### src/rtl/periph_init_pkg.sv
// Shared types and constants for the boot-time peripheral init sequencer:
// the register-write table, AXI encodings and the FSM state type.
package periph_init_pkg;

  localparam int INIT_ENTRIES = 4;
  localparam int IDX_W        = (INIT_ENTRIES > 1) ? $clog2(INIT_ENTRIES) : 1;

  typedef struct packed {
    logic [15:0] offset;
    logic [31:0] data;
  } init_entry_t;

  localparam init_entry_t INIT_TABLE [INIT_ENTRIES] = '{
    '{offset: 16'h1004, data: 32'h0000_001B},  // UART baud divisor
    '{offset: 16'h1008, data: 32'h0000_0003},  // UART tx/rx enable
    '{offset: 16'h2000, data: 32'h0000_00FF},  // peripheral IRQ enable mask
    '{offset: 16'h2004, data: 32'h0000_0001}   // IRQ controller global enable
  };

  localparam logic [1:0] RESP_OKAY  = 2'b00;
  localparam logic [1:0] BURST_INCR = 2'b01;
  localparam logic [2:0] SIZE_4B    = 3'b010;

  typedef enum logic [2:0] {
    ST_IDLE,
    ST_ISSUE,
    ST_WAIT_B,
    ST_DONE,
    ST_FAIL
  } state_t;

endpackage

### src/rtl/periph_init_if.sv
// AXI4 write-only channel bundle between the init sequencer (master) and
// one slave input of the peripheral crossbar.
interface periph_init_if;

  logic        aw_valid;
  logic        aw_ready;
  logic [3:0]  aw_id;
  logic [30:0] aw_addr;
  logic [7:0]  aw_len;
  logic [2:0]  aw_size;
  logic [1:0]  aw_burst;

  logic        w_valid;
  logic        w_ready;
  logic [31:0] w_data;
  logic [7:0]  w_strb;
  logic        w_last;

  logic        b_valid;
  logic        b_ready;
  logic [3:0]  b_id;
  logic [1:0]  b_resp;

  modport master (
    output aw_valid, aw_id, aw_addr, aw_len, aw_size, aw_burst,
    output w_valid, w_data, w_strb, w_last,
    output b_ready,
    input  aw_ready, w_ready, b_valid, b_id, b_resp
  );

  modport slave (
    input  aw_valid, aw_id, aw_addr, aw_len, aw_size, aw_burst,
    input  w_valid, w_data, w_strb, w_last,
    input  b_ready,
    output aw_ready, w_ready, b_valid, b_id, b_resp
  );

endinterface

### src/rtl/periph_init_seq.sv
// Boot-time sequencer: walks INIT_TABLE issuing single-beat AXI4 writes and
// reports done/error. Define PERIPH_INIT_AUTOSTART_EN to self-start after reset.
module periph_init_seq
  import periph_init_pkg::*;
#(
  parameter logic [30:0] BASE_ADDR      = 31'h6000_0000,
  parameter logic [3:0]  AXI_ID         = 4'h0,
  parameter int          TIMEOUT_CYCLES = 1024
) (
  input  logic             clock,
  input  logic             resetn,
  input  logic             start,
  output logic             busy,
  output logic             done,
  output logic             error,
  output logic             err_timeout,
  output logic [IDX_W-1:0] err_index,
  periph_init_if.master    bus
);

  localparam int CNT_W = (TIMEOUT_CYCLES > 2) ? $clog2(TIMEOUT_CYCLES) : 1;

  state_t           state_q, state_d;
  logic [IDX_W-1:0] idx_q, idx_d;
  logic [CNT_W-1:0] cnt_q, cnt_d;
  logic             aw_valid_q, aw_valid_d;
  logic             w_valid_q, w_valid_d;
  logic [30:0]      aw_addr_q, aw_addr_d;
  logic [31:0]      w_data_q, w_data_d;
  logic             done_q, done_d;
  logic             error_q, error_d;
  logic             tmo_q, tmo_d;
  logic [IDX_W-1:0] eidx_q, eidx_d;
  logic             start_eff;
  logic             unused_b_id;

  assign unused_b_id = ^bus.b_id;

`ifdef PERIPH_INIT_AUTOSTART_EN
  // One-shot: high for exactly the first cycle after resetn is released.
  logic auto_pend_q;
  always_ff @(posedge clock or negedge resetn) begin
    if (!resetn) auto_pend_q <= 1'b1;
    else         auto_pend_q <= 1'b0;
  end
  assign start_eff = start | auto_pend_q;
`else
  assign start_eff = start;
`endif

  function automatic logic [30:0] entry_addr(input logic [IDX_W-1:0] i);
    return BASE_ADDR + {15'd0, INIT_TABLE[i].offset};
  endfunction

  always_comb begin
    // NOTE: every signal gets its hold value first so no path can infer a latch.
    state_d    = state_q;
    idx_d      = idx_q;
    cnt_d      = cnt_q;
    aw_valid_d = aw_valid_q;
    w_valid_d  = w_valid_q;
    aw_addr_d  = aw_addr_q;
    w_data_d   = w_data_q;
    done_d     = done_q;
    error_d    = error_q;
    tmo_d      = tmo_q;
    eidx_d     = eidx_q;

    unique case (state_q)
      ST_IDLE, ST_DONE, ST_FAIL: begin
        if (start_eff) begin
          state_d    = ST_ISSUE;
          idx_d      = '0;
          done_d     = 1'b0;
          error_d    = 1'b0;
          tmo_d      = 1'b0;
          eidx_d     = '0;
          aw_valid_d = 1'b1;
          w_valid_d  = 1'b1;
          aw_addr_d  = entry_addr('0);
          w_data_d   = INIT_TABLE[0].data;
        end
      end

      ST_ISSUE: begin
        // Each channel retires on its own handshake; leave once both have.
        if (bus.aw_ready) aw_valid_d = 1'b0;
        if (bus.w_ready)  w_valid_d  = 1'b0;
        if (!aw_valid_d && !w_valid_d) begin
          state_d = ST_WAIT_B;
          cnt_d   = '0;
        end
      end

      ST_WAIT_B: begin
        cnt_d = cnt_q + CNT_W'(1);
        if (bus.b_valid) begin
          if (bus.b_resp == RESP_OKAY) begin
            if (idx_q == IDX_W'(INIT_ENTRIES - 1)) begin
              state_d = ST_DONE;
              done_d  = 1'b1;
            end else begin
              state_d    = ST_ISSUE;
              idx_d      = idx_q + IDX_W'(1);
              aw_valid_d = 1'b1;
              w_valid_d  = 1'b1;
              aw_addr_d  = entry_addr(idx_d);
              w_data_d   = INIT_TABLE[idx_d].data;
            end
          end else begin
            state_d = ST_FAIL;
            error_d = 1'b1;
            tmo_d   = 1'b0;
            eidx_d  = idx_q;
          end
        end else if (cnt_q == CNT_W'(TIMEOUT_CYCLES - 1)) begin
          state_d = ST_FAIL;
          error_d = 1'b1;
          tmo_d   = 1'b1;
          eidx_d  = idx_q;
        end
      end

      default: state_d = ST_IDLE;
    endcase
  end

  always_ff @(posedge clock or negedge resetn) begin
    if (!resetn) begin
      state_q    <= ST_IDLE;
      idx_q      <= '0;
      cnt_q      <= '0;
      aw_valid_q <= 1'b0;
      w_valid_q  <= 1'b0;
      aw_addr_q  <= '0;
      w_data_q   <= '0;
      done_q     <= 1'b0;
      error_q    <= 1'b0;
      tmo_q      <= 1'b0;
      eidx_q     <= '0;
    end else begin
      // NOTE: non-blocking assignments so every register samples pre-edge values.
      state_q    <= state_d;
      idx_q      <= idx_d;
      cnt_q      <= cnt_d;
      aw_valid_q <= aw_valid_d;
      w_valid_q  <= w_valid_d;
      aw_addr_q  <= aw_addr_d;
      w_data_q   <= w_data_d;
      done_q     <= done_d;
      error_q    <= error_d;
      tmo_q      <= tmo_d;
      eidx_q     <= eidx_d;
    end
  end

  assign bus.aw_valid = aw_valid_q;
  assign bus.aw_id    = AXI_ID;
  assign bus.aw_addr  = aw_addr_q;
  assign bus.aw_len   = 8'd0;
  assign bus.aw_size  = SIZE_4B;
  assign bus.aw_burst = BURST_INCR;
  assign bus.w_valid  = w_valid_q;
  assign bus.w_data   = w_data_q;
  assign bus.w_strb   = 8'h0F;
  assign bus.w_last   = 1'b1;
  // FAIL keeps accepting responses so a late B beat cannot stall the crossbar.
  assign bus.b_ready  = (state_q == ST_WAIT_B) || (state_q == ST_FAIL);

  assign busy        = (state_q == ST_ISSUE) || (state_q == ST_WAIT_B);
  assign done        = done_q;
  assign error       = error_q;
  assign err_timeout = tmo_q;
  assign err_index   = eidx_q;

endmodule
### src/flat_wrapper.sv
// flat-port wrapper written by rule: the top's interface ports become plain ports
module periph_init_seq_flat import periph_init_pkg::*;
#(
  parameter logic [30:0] BASE_ADDR      = 31'h6000_0000,
  parameter logic [3:0]  AXI_ID         = 4'h0,
  parameter int          TIMEOUT_CYCLES = 1024
)
  (clock, resetn, start, busy, done, error, err_timeout, err_index, bus_aw_valid, bus_aw_id, bus_aw_addr, bus_aw_len, bus_aw_size, bus_aw_burst, bus_w_valid, bus_w_data, bus_w_strb, bus_w_last, bus_b_ready, bus_aw_ready, bus_w_ready, bus_b_valid, bus_b_id, bus_b_resp);
  periph_init_if bus_i ();
  input  logic clock;
  input  logic resetn;
  input  logic start;
  output logic busy;
  output logic done;
  output logic error;
  output logic err_timeout;
  output logic [IDX_W-1:0] err_index;
  output wire logic [$bits(bus_i.aw_valid)-1:0] bus_aw_valid;
  output wire logic [$bits(bus_i.aw_id)-1:0] bus_aw_id;
  output wire logic [$bits(bus_i.aw_addr)-1:0] bus_aw_addr;
  output wire logic [$bits(bus_i.aw_len)-1:0] bus_aw_len;
  output wire logic [$bits(bus_i.aw_size)-1:0] bus_aw_size;
  output wire logic [$bits(bus_i.aw_burst)-1:0] bus_aw_burst;
  output wire logic [$bits(bus_i.w_valid)-1:0] bus_w_valid;
  output wire logic [$bits(bus_i.w_data)-1:0] bus_w_data;
  output wire logic [$bits(bus_i.w_strb)-1:0] bus_w_strb;
  output wire logic [$bits(bus_i.w_last)-1:0] bus_w_last;
  output wire logic [$bits(bus_i.b_ready)-1:0] bus_b_ready;
  input wire logic [$bits(bus_i.aw_ready)-1:0] bus_aw_ready;
  input wire logic [$bits(bus_i.w_ready)-1:0] bus_w_ready;
  input wire logic [$bits(bus_i.b_valid)-1:0] bus_b_valid;
  input wire logic [$bits(bus_i.b_id)-1:0] bus_b_id;
  input wire logic [$bits(bus_i.b_resp)-1:0] bus_b_resp;
  assign bus_aw_valid = bus_i.aw_valid;
  assign bus_aw_id = bus_i.aw_id;
  assign bus_aw_addr = bus_i.aw_addr;
  assign bus_aw_len = bus_i.aw_len;
  assign bus_aw_size = bus_i.aw_size;
  assign bus_aw_burst = bus_i.aw_burst;
  assign bus_w_valid = bus_i.w_valid;
  assign bus_w_data = bus_i.w_data;
  assign bus_w_strb = bus_i.w_strb;
  assign bus_w_last = bus_i.w_last;
  assign bus_b_ready = bus_i.b_ready;
  assign bus_i.aw_ready = bus_aw_ready;
  assign bus_i.w_ready = bus_w_ready;
  assign bus_i.b_valid = bus_b_valid;
  assign bus_i.b_id = bus_b_id;
  assign bus_i.b_resp = bus_b_resp;
  periph_init_seq #(.BASE_ADDR(BASE_ADDR), .AXI_ID(AXI_ID), .TIMEOUT_CYCLES(TIMEOUT_CYCLES)) u_core (.clock(clock), .resetn(resetn), .start(start), .busy(busy), .done(done), .error(error), .err_timeout(err_timeout), .err_index(err_index), .bus(bus_i));
endmodule
### config.mk
export PLATFORM = ihp-sg13g2
export DESIGN_NAME = periph_init_seq_flat
export DESIGN_NICKNAME = d
export VERILOG_FILES = /design/src/rtl/periph_init_pkg.sv /design/src/rtl/periph_init_if.sv /design/src/rtl/periph_init_seq.sv /design/src/flat_wrapper.sv
export SDC_FILE = /design/constraint.sdc
export NUM_CORES = 1
export LEC_CHECK = 0
export ABC_AREA = 0
export BUFFER_PORTS_ARGS = -buffer_cell sg13g2_buf_2
export CAP_MARGIN = 10
export CORE_MARGIN = 20
export CORE_UTILIZATION = 52
export CTS_BUF_LIST = sg13g2_buf_8
export DETAILED_ROUTE_END_ITERATION = 10
export GPL_TIMING_DRIVEN = 0
export PLACE_DENSITY_LB_ADDON = 0.1
export SLEW_MARGIN = 40
export SYNTH_ARGS = -nofsm -noshare
export SYNTH_HDL_FRONTEND = slang
export SYNTH_SLANG_ARGS = --single-unit
### constraint.sdc
create_clock -name clock -period 2.95 [get_ports clock]
set_input_delay 0.4425 -clock clock [delete_from_list [all_inputs] [get_ports clock]]
set_output_delay 0.4425 -clock clock [all_outputs]
set_load 0.01 [all_outputs]
Word level (Yosys, flattened, before mapping)
Index checks and enable logic that the tools add are counted.
{"block": "word_totals", "ff_bits": 85, "wordCells": 100, "input_bits": 12, "out_inout_bits": 98}
{"block": "classes", "eq_ne": 14, "n_lt_le_gt_ge": 1, "addsub": 3, "n_mux": 53, "n_reduce_logical": 17, "bitwise": 1}
{"cell": "$mux W32", "n": 4}
{"cell": "$mux W31", "n": 4}
{"cell": "$bmux W48 S2", "n": 1}
{"cell": "$mux W48", "n": 2}
{"cell": "$pmux W32 S2", "n": 1}
{"cell": "$pmux W31 S2", "n": 1}
{"cell": "$add A30 B17 Y31 const A", "n": 1}
{"cell": "$pmux W10 S2", "n": 1}
{"cell": "$mux W1", "n": 17}
{"cell": "$mux W2", "n": 8}
{"cell": "$mux W3", "n": 5}
{"cell": "$reduce_and A5 Y1", "n": 3}
{"cell": "$add A10 B1 Y10 const B", "n": 1}
{"cell": "$eq A10 B10 Y1 const B", "n": 1}
{"cell": "$mux W10", "n": 1}
{"cell": "$pmux W3 S3", "n": 1}
{"cell": "$pmux W2 S2", "n": 2}
{"cell": "$eq A3 B2 Y1 const B", "n": 2}
{"cell": "$ne A2 B1 Y1 const B", "n": 3}
{"cell": "$ne A2 B2 Y1 const B", "n": 3}
{"cell": "$pmux W1 S2", "n": 3}
{"cell": "$pmux W1 S3", "n": 2}
{"cell": "$reduce_and A4 Y1", "n": 1}
{"cell": "$reduce_bool A2 Y1", "n": 2}
{"cell": "17 further kinds", "n": 19}

Depth between registers and ports, before layout
Gate-level depths: netlist of run 1.
{"block": "logic_depth", "ltp_word": 10, "depth_mapped": 7, "ltp_nobuf": 5}

Worst setup path before layout of run 1
Ideal clock, no wire load.
{"block": "synth_path", "kind": "input -> register", "start": "input port bus_b_resp[0]", "end": "register u_core.idx_q[0]", "slack_ps": 1623, "setup_ps": 122, "stages": 6, "n_path_buf": 1, "required_time_ps": 2828, "arrival_time_ps": 1205, "cell_sequence": "nor2_1 > nand4_1 > a21oi_1 > a21o_1 > buf_1 > mux2_1"}
{"block": "synth_via", "elab_chain_cells": 3}
{"item": "start: declaration", "line": "flat_wrapper.sv:33", "rtl": "input wire logic [$bits(bus_i.b_resp)-1:0] bus_b_resp;"}
{"item": "$logic_not A2 Y1", "line": "periph_init_seq.sv:98", "rtl": "if (bus.b_resp == RESP_OKAY) begin"}
{"item": "$ne A2 B1 Y1 (no line)"}
{"item": "$reduce_and A5 Y1 (no line)"}
{"item": "end signal: assignment", "line": "periph_init_seq.sv:144", "rtl": "idx_q <= idx_d;"}
{"item": "end: declaration", "line": "periph_init_seq.sv:24", "rtl": "logic [IDX_W-1:0] idx_q, idx_d;"}
No other way between the ends.
A chain may end at the register's enable or synchronous reset.

Worst setup path in the final report of run 1
{"block": "layout_path", "start": "register u_core.state_q[0]", "end": "output port busy"}
{"block": "layout_via", "elab_chain_cells": 2, "elab_cells_between_ends": 3, "cone_classes": "2 x eq/ne; 1 x reduce/logical"}
{"item": "start: declaration", "line": "periph_init_seq.sv:23", "rtl": "state_t state_q, state_d;"}
{"item": "start signal: assignment", "line": "periph_init_seq.sv:143", "rtl": "state_q <= state_d;"}
{"item": "$eq A3 B1 Y1 or $eq A3 B2 Y1 (tied branches)", "line": "periph_init_seq.sv:170", "rtl": "assign busy = (state_q == ST_ISSUE) || (state_q == ST_WAIT_B);"}
{"item": "$logic_or A1 B1 Y1 *", "line": "periph_init_seq.sv:170"}
{"item": "end: declaration", "line": "flat_wrapper.sv:13", "rtl": "output logic busy;"}
Every way passes the cells marked *; elsewhere a longest branch is shown, timed or not.

==> results of run 1 <==
==> final timing paths <==
| path | startpoint | endpoint | slack, ns | cells past startpoint |
|---|---|---|---|---|
| worst min register to register | u_core.cnt_q[3] | u_core.cnt_q[3] | 0.29 | 1 |
| worst max-delay path | u_core.state_q[0] | busy | 1.50 | 5 |
| worst min-delay path | u_core.cnt_q[3] | u_core.cnt_q[3] | 0.29 | 1 |
| worst max register to register | u_core.state_q[1] | u_core.cnt_q[1] | 1.54 | 9 |
| max in group asynchronous | resetn | u_core.state_q[1] | 1.94 | 3 |
| min in group asynchronous | resetn | u_core.cnt_q[6] | 0.72 | 2 |
==> placed cells by master (no fill, tap or decap) <==
master and instances:
buf_4 5, mux2_2 2, or2_2 1, and4_1 1, nand2_1 14, dfrbpq_1 29
nand4_1 4, buf_1 97, a21o_1 10, mux2_1 12, nand3_1 5, nand2b_1 10
nor2b_1 3, tielo 68, tiehi 7, nor4_1 2, and3_1 2, buf_2 30
nand3b_1 2, a21oi_1 9, buf_8 11, nor2_1 14, nor3_1 3, and2_1 6
xnor2_1 1, inv_1 8, o21ai_1 20, a22oi_1 3
==> layout make-up <==
type,count,area [um2]
Clock inverter,3,16.3
Fill cell,303,1570
Multi-Input combinational cell,124,1280
Tie cell,75,544
Sequential cell,29,1420
Inverter,5,27.2
Buffer,93,744
Clock buffer,9,212
Timing Repair Buffer,41,352
==> metal layers <==
layer   global-route usage [%]  up-vias  share of wire, %
Metal4                       0        0               1.6
Metal3                    12.7       18                46
Metal1                       -      958                 -
Metal5                       0        -                 0
Metal2                    18.0      691                52
==> power groups by stage <==
stage | Clock [mW] | Combinational [mW] | Sequential (mW)
2_1_floorplan | 0 | 0.354 | 0.681
3_3_place_gp | 0 | 0.480 | 0.679
3_5_place_dp | 0 | 0.507 | 0.681
4_1_cts | 0.348 | 0.511 | 0.678
5_1_grt | 0.366 | 0.569 | 0.684
6_report | 0.343 | 0.517 | 0.677
==> registers in the layout, indices dropped and copies added (netlist names) <==
register,cells
u_core.bus.aw_addr,5
u_core.err_index,2
u_core.err_timeout,1
u_core.done,1
u_core.error,1
u_core.state_q,3
u_core.bus.w_data,3
u_core.bus.w_valid,1
u_core.idx_q,1
u_core.cnt_q,10
u_core.bus.aw_valid,1
==> stage by stage <==
| stage | std cells | hold WS (ns) | cell area [um2] | setup slack [ns] |
|---|---|---|---|---|
| floorplan | 326 | 0.269 | 4020 | 1.62 |
| global placement | 356 | 0.284 | 4290 | 1.45 |
| global route | 379 | 0.312 | 4600 | 1.39 |
| detailed placement | 367 | 0.287 | 4370 | 1.44 |
| finish | 379 | 0.290 | 4600 | 1.50 |
| CTS | 379 | 0.293 | 4600 | 1.49 |
==> cells by family (layout without fill, tap and decap cells) <==
family                 count (synthesis)  count (layout)  synth area share (%)
buffers and inverters                 98             151                  22.1
AO/OA/AOI/OAI                         42              42                  12.1
flip-flops                            29              29                  40.7
other                                  2              75                 0.416
XOR/XNOR                               1               1                 0.416
AND/OR/NAND/NOR                       67              67                  16.9
multiplexers                          14              14                  7.38
==> run metrics, run 1 <==
Synth cell types=27; Clock Path Buffers=2; Tapcells=0; switching pwr=0.424 mW; critical path data required time=2.51 ns; CTS H-tree depth=3; Hold WC Path Type=reg2reg; cells after synthesis=253; quantity of hold-fixing buffers added after cts=0; TritonRoute pass-1 iters=4; CTS tree=done; clock share of power=22.3%; antenna violations before repair=0; PostCTS Resize Cnt=0; TritonCTS Sinks=29; switching share of power=27.6%; RSZ-0062 raised after global routing=false; crit path DAT=1.01 ns; number of CTS-inserted buffers=9; synthesized flop and latch total=29; outcome=complete, no violations; setup_tns=0 ns; vias per inst=4.40; sequential power share=44.1%; Worst Setup End Kind=primary output; VDD IR max=5.06 mV; CTS root buf=buf_8; crit-path leading delay family=buffers and inverters; CP startpoint kind=register; max-fanout violation count=0; Worst Max-Slew Pin Slew=0.250 ns; Setup Viol. Count Final=0; WL per Instance=20.9 um; clock skew=0.00280 ns; final wirelength=7910 um; DRT antenna net count=0; Starting Density=56.6%; cell with the most instances after synthesis=buf_1; Layout Nets=390; Max Cap Viol=0; layout cell share with drive strength beyond 1=12.9%; endpoints failing hold=0; vias after detailed routing=1,667; row count=20; Ys Warns=1; Worst-path clk slew=0.03 ns; global-route wire length before repair=11,800 um; core area=0.00617 mm2; syn_area_per_cell=13.8 um2; Metal2 Routed Length=4100 um; Overflow after GRT=0; Seq/Total Area, Yosys=40.7%; antenna fix cells=0; Ports=110; top_reg_cell synth=dfrbpq_1; crit path cell chain=buf_4 -> buf_1 -> nand2_1 -> a21oi_1 -> buf_2; Synth top area share=40.7%; Leak=123 nW; power density over cell area=334 mW/mm2; GRT Resource Usage Total=7.52%; synth top area cells=dfrbpq_1 (41%), buf_1 (18%), mux2_1 (6.2%); Area Overhead vs Synth=31.8%; Final Wtd Congestion=0.601; critical path peak fanout=8; Commonest cells post-synth=buf_1 (86), dfrbpq_1 (29), o21ai_1 (20); Die Height=122 um; cell taking the most area after synthesis=dfrbpq_1; Worst-Skew Late Latency=0.17 ns; max incr delay on CP=0.20 ns; DP Wirelength=6540 um; Residual DRC=0; mapped cell area=0.00349 mm2; Worst Path Class, Setup=reg2out; Combinational Power Share=33.6%; final worst path period need=1.45 ns; Design Power=1.54 mW; Max Fclk=688 MHz; # Post-CTS Setup Buffers=0; vias in the first global route=1,791; final core utilization=74.6%; DIE WIDTH=122 um; number of max-slew violations in the final report=0; Rel. slew slack=90.0%; die area=0.0149 mm2; Int Pwr=1.11 mW; CP max-delay cell=dfrbpq_1; I/O Buffers=30; pin count of the biggest net entering global routing=9; Buf/Inv on CP=3; routed length on Metal3=3670 um; Metal4 wire length=129 um; Iter 0 DRT Violations=118; period utilization=49.3%
(Power assumes the default switching activity.)
==> run 2, diff against run 1 <==
Settings changed: CORE_UTILIZATION 52 to 44.
Clock period 2.95 ns to 1.3 ns, I/O delays scaled along.
==> run 2 against run 1 <==
  * Via count up 3.8%
  * Critical path depth up 3
  * Largest power group unchanged
  * Clock power up 130%
  * Critical endpoint is now u_core.err_timeout
  * Worst hold slack worse by 0.12 ns
  * Flip-flop and latch count unchanged
  * Wire length down 0.56%
==> run metrics, run 2 (synthesized netlist as in run 1, its figures left out) <==
outcome=complete, no violations (unchanged); Most common cell on crit path=buf_8; commonest non-fill, non-tap cell in the layout=buf_1 (unchanged); max incr delay on CP=0.19 ns (was 0.20 ns); Leak=192 nW (was 123 nW); final wirelength=7860 um (was 7910 um); core area=0.00738 mm2 (was 0.00617 mm2); period utilization=97.9%; switching share of power=27.2% (was 27.6%); Residual DRC=0 (unchanged); DRT antenna net count=0 (unchanged); Largest register FFs=10 (unchanged); TritonCTS Sinks=29 (unchanged); DP Wirelength=6360 um (was 6540 um); number of CTS-inserted buffers=9 (unchanged); sequential power share=43.0% (was 44.1%); vias after detailed routing=1,730 (was 1,667); Rel. slew slack=90.4% (was 90.0%); Combinational Power Share=35.0% (was 33.6%); CTS tree=done (unchanged); max-fanout violation count=0 (unchanged); critical path data required time=1.35 ns (was 2.51 ns); CTS H-tree depth=3 (unchanged); layout cell share with drive strength beyond 1=16.1% (was 12.9%); CP startpoint kind=register (unchanged); Area Overhead vs Synth=35.1% (was 31.8%); global-route wire length before repair=11,300 um (was 11,800 um); critical path peak fanout=6 (was 8); FF-to-FF path depth=8 (was 9); Setup Viol. Count Final=0 (unchanged); Worst Setup End Kind=register (was primary output); Design Power=3.57 mW (was 1.54 mW); most frequent cells in the layout=buf_1 (99), tielo (68), buf_2 (31), dfrbpq_1 (25), o21ai_1 (20) (was buf_1 (97), tielo (68), buf_2 (30), dfrbpq_1 (29), o21ai_1 (20)); crit-path leading delay family=simple AND/OR/NAND/NOR gates (was buffers and inverters); antenna fix cells=0 (unchanged); Worst Slack Setup Final=0.0276 ns (was 1.50 ns); Metal2 usage=14.1% (was 18.0%); final core utilization=63.9% (was 74.6%); Filler cells=398 (was 303); Hold WC Path Type=in2reg (was reg2reg); Ports=110 (unchanged); Metal4 wire length=95 um (was 129 um); dpl cells=368 (was 367); vias in the first global route=1,782 (was 1,791); Max Fclk=786 MHz; final worst path period need=1.27 ns; Metal4 Track Usage GR=0% (unchanged); Starting Density=47.3% (was 56.6%); hold path cells=2 (was 1); Layout Nets=397 (was 390); die area=0.0167 mm2 (was 0.0149 mm2); Int Pwr=2.60 mW (was 1.11 mW); Clock Path Buffers=2 (unchanged); antenna violations before repair=0 (unchanged); clock skew=0.00298 ns (was 0.00280 ns); CTS root buf=buf_8 (unchanged); WL per Instance=20.4 um (was 20.9 um); Metal2 Routed Length=3890 um (was 4100 um); Fin Hold WS=0.174 ns (was 0.290 ns); Final Wtd Congestion=0.581 (was 0.601); Worst Path Class, Setup=reg2reg (was reg2out); TritonRoute pass-1 iters=4 (unchanged); vias per inst=4.48 (was 4.40); Worst-Skew Late Latency=0.17 ns (about the same); row count=22 (was 20); routed length on Metal3=3880 um (was 3670 um); Die Height=129 um (was 122 um); Metal3 Usage GRT=11.7% (was 12.7%); number of max-slew violations in the final report=0 (unchanged); power density over cell area=758 mW/mm2 (was 334 mW/mm2); Overflow after GRT=0 (unchanged); switching pwr=0.972 mW (was 0.424 mW); I/O Buffers=30 (unchanged); DIE WIDTH=129 um (was 122 um); endpoints failing hold=0 (unchanged); Tapcells=0 (unchanged); Buf/Inv on CP=3 (unchanged); flop-to-flop setup slack=0.03 ns (was 1.54 ns); Iter 0 DRT Violations=52 (was 118); CP Depth=8 (was 5); pin count of the biggest net entering global routing=9 (unchanged); VDD IR max=13.3 mV (was 5.06 mV); Worst Setup Slack post-DPL=-0.0843 ns (was 1.44 ns); Worst Max-Slew Pin Slew=0.241 ns (was 0.250 ns); GRT Max-Usage Layer=Metal2 (unchanged); clock share of power=22.0% (was 22.3%); CP max-delay cell=dfrbpq_2 (was dfrbpq_1); Top reg by flops=u_core.cnt_q (unchanged); crit path DAT=1.32 ns (was 1.01 ns); Worst-path clk slew=0.03 ns (about the same); Max Cap Viol=0 (unchanged); crit path cell chain=and4_1 -> buf_8 -> nand4_1 -> a21o_1 -> buf_8 -> nand3b_1 -> buf_4 -> mux2_1 (was buf_4 -> buf_1 -> nand2_1 -> a21oi_1 -> buf_2); RSZ-0062 raised after global routing=true (was false); GRT Resource Usage Total=6.40% (was 7.52%); Non-Filler Instances=386 (was 379)
-- run 2: what timing repair did --
action | in CTS | in global routing
pin swaps | 1 | 2
hold endpoints to repair | 0 | 0
hold buffers | 0 | 0
setup buffers | 1 | 7
endpoints found under the setup margin | 20 | 21
gates cloned | 0 | 0
gates resized for setup | 4 | 12
-- run 2: worst paths after layout --
kind	startpoint	end
max	u_core.cnt_q[3]	u_core.err_timeout
min	bus_aw_ready	u_core.bus.aw_valid
max reg2reg	u_core.cnt_q[3]	u_core.err_timeout
min reg2reg	u_core.cnt_q[3]	u_core.cnt_q[3]
max in group asynchronous	resetn	u_core.cnt_q[2]
min in group asynchronous	resetn	u_core.err_index[1]
-- run 2: power by group through the flow --
stage / sequential [mW] / combinational [mW] / clock [mW]
2_1_floorplan: 1.55 / 0.802 / 0
3_3_place_gp: 1.54 / 1.09 / 0
3_5_place_dp: 1.55 / 1.14 / 0
4_1_cts: 1.54 / 1.18 / 0.799
5_1_grt: 1.55 / 1.37 / 0.837
6_report: 1.54 / 1.25 / 0.785
-- run 2: through the flow --
step	TNS [ns]	instance area (um2)
floorplan	0	4020
global placement	-0.129	4290
detailed placement	-1.14	4380
CTS	0	4620
global route	-0.151	4720
finish	0	4720
-- run 2: metal layers --
layer / up-vias / share of wire [%]
Metal4: 0 / 1.2
Metal1: 972 / -
Metal5: - / 0
Metal2: 740 / 49
Metal3: 18 / 49
-- run 2: layout make-up --
| type | count | area, um2 | share of cell area, % |
|---|---|---|---|
| buffer | 91 | 738 | 15.7 |
| inverter | 5 | 27.2 | 0.577 |
| timing repair buffer | 50 | 448 | 9.50 |
| tie | 75 | 544 | 11.5 |
| clock inverter | 3 | 16.3 | 0.346 |
| multi-input combinational | 124 | 1300 | 27.6 |
| sequential | 29 | 1430 | 30.3 |
| clock buffer | 9 | 212 | 4.50 |
-- run 2: worst register-to-register path, delay by kind of cell (launching register included) --
| family | cells | stage delay [ns] |
|---|---|---|
| buffers and inverters | 3 | 0.28 |
| AND/OR/NAND/NOR | 3 | 0.40 |
| flip-flops | 1 | 0.19 |
| AO/OA/AOI/OAI | 1 | 0.15 |
| multiplexers | 1 | 0.13 |
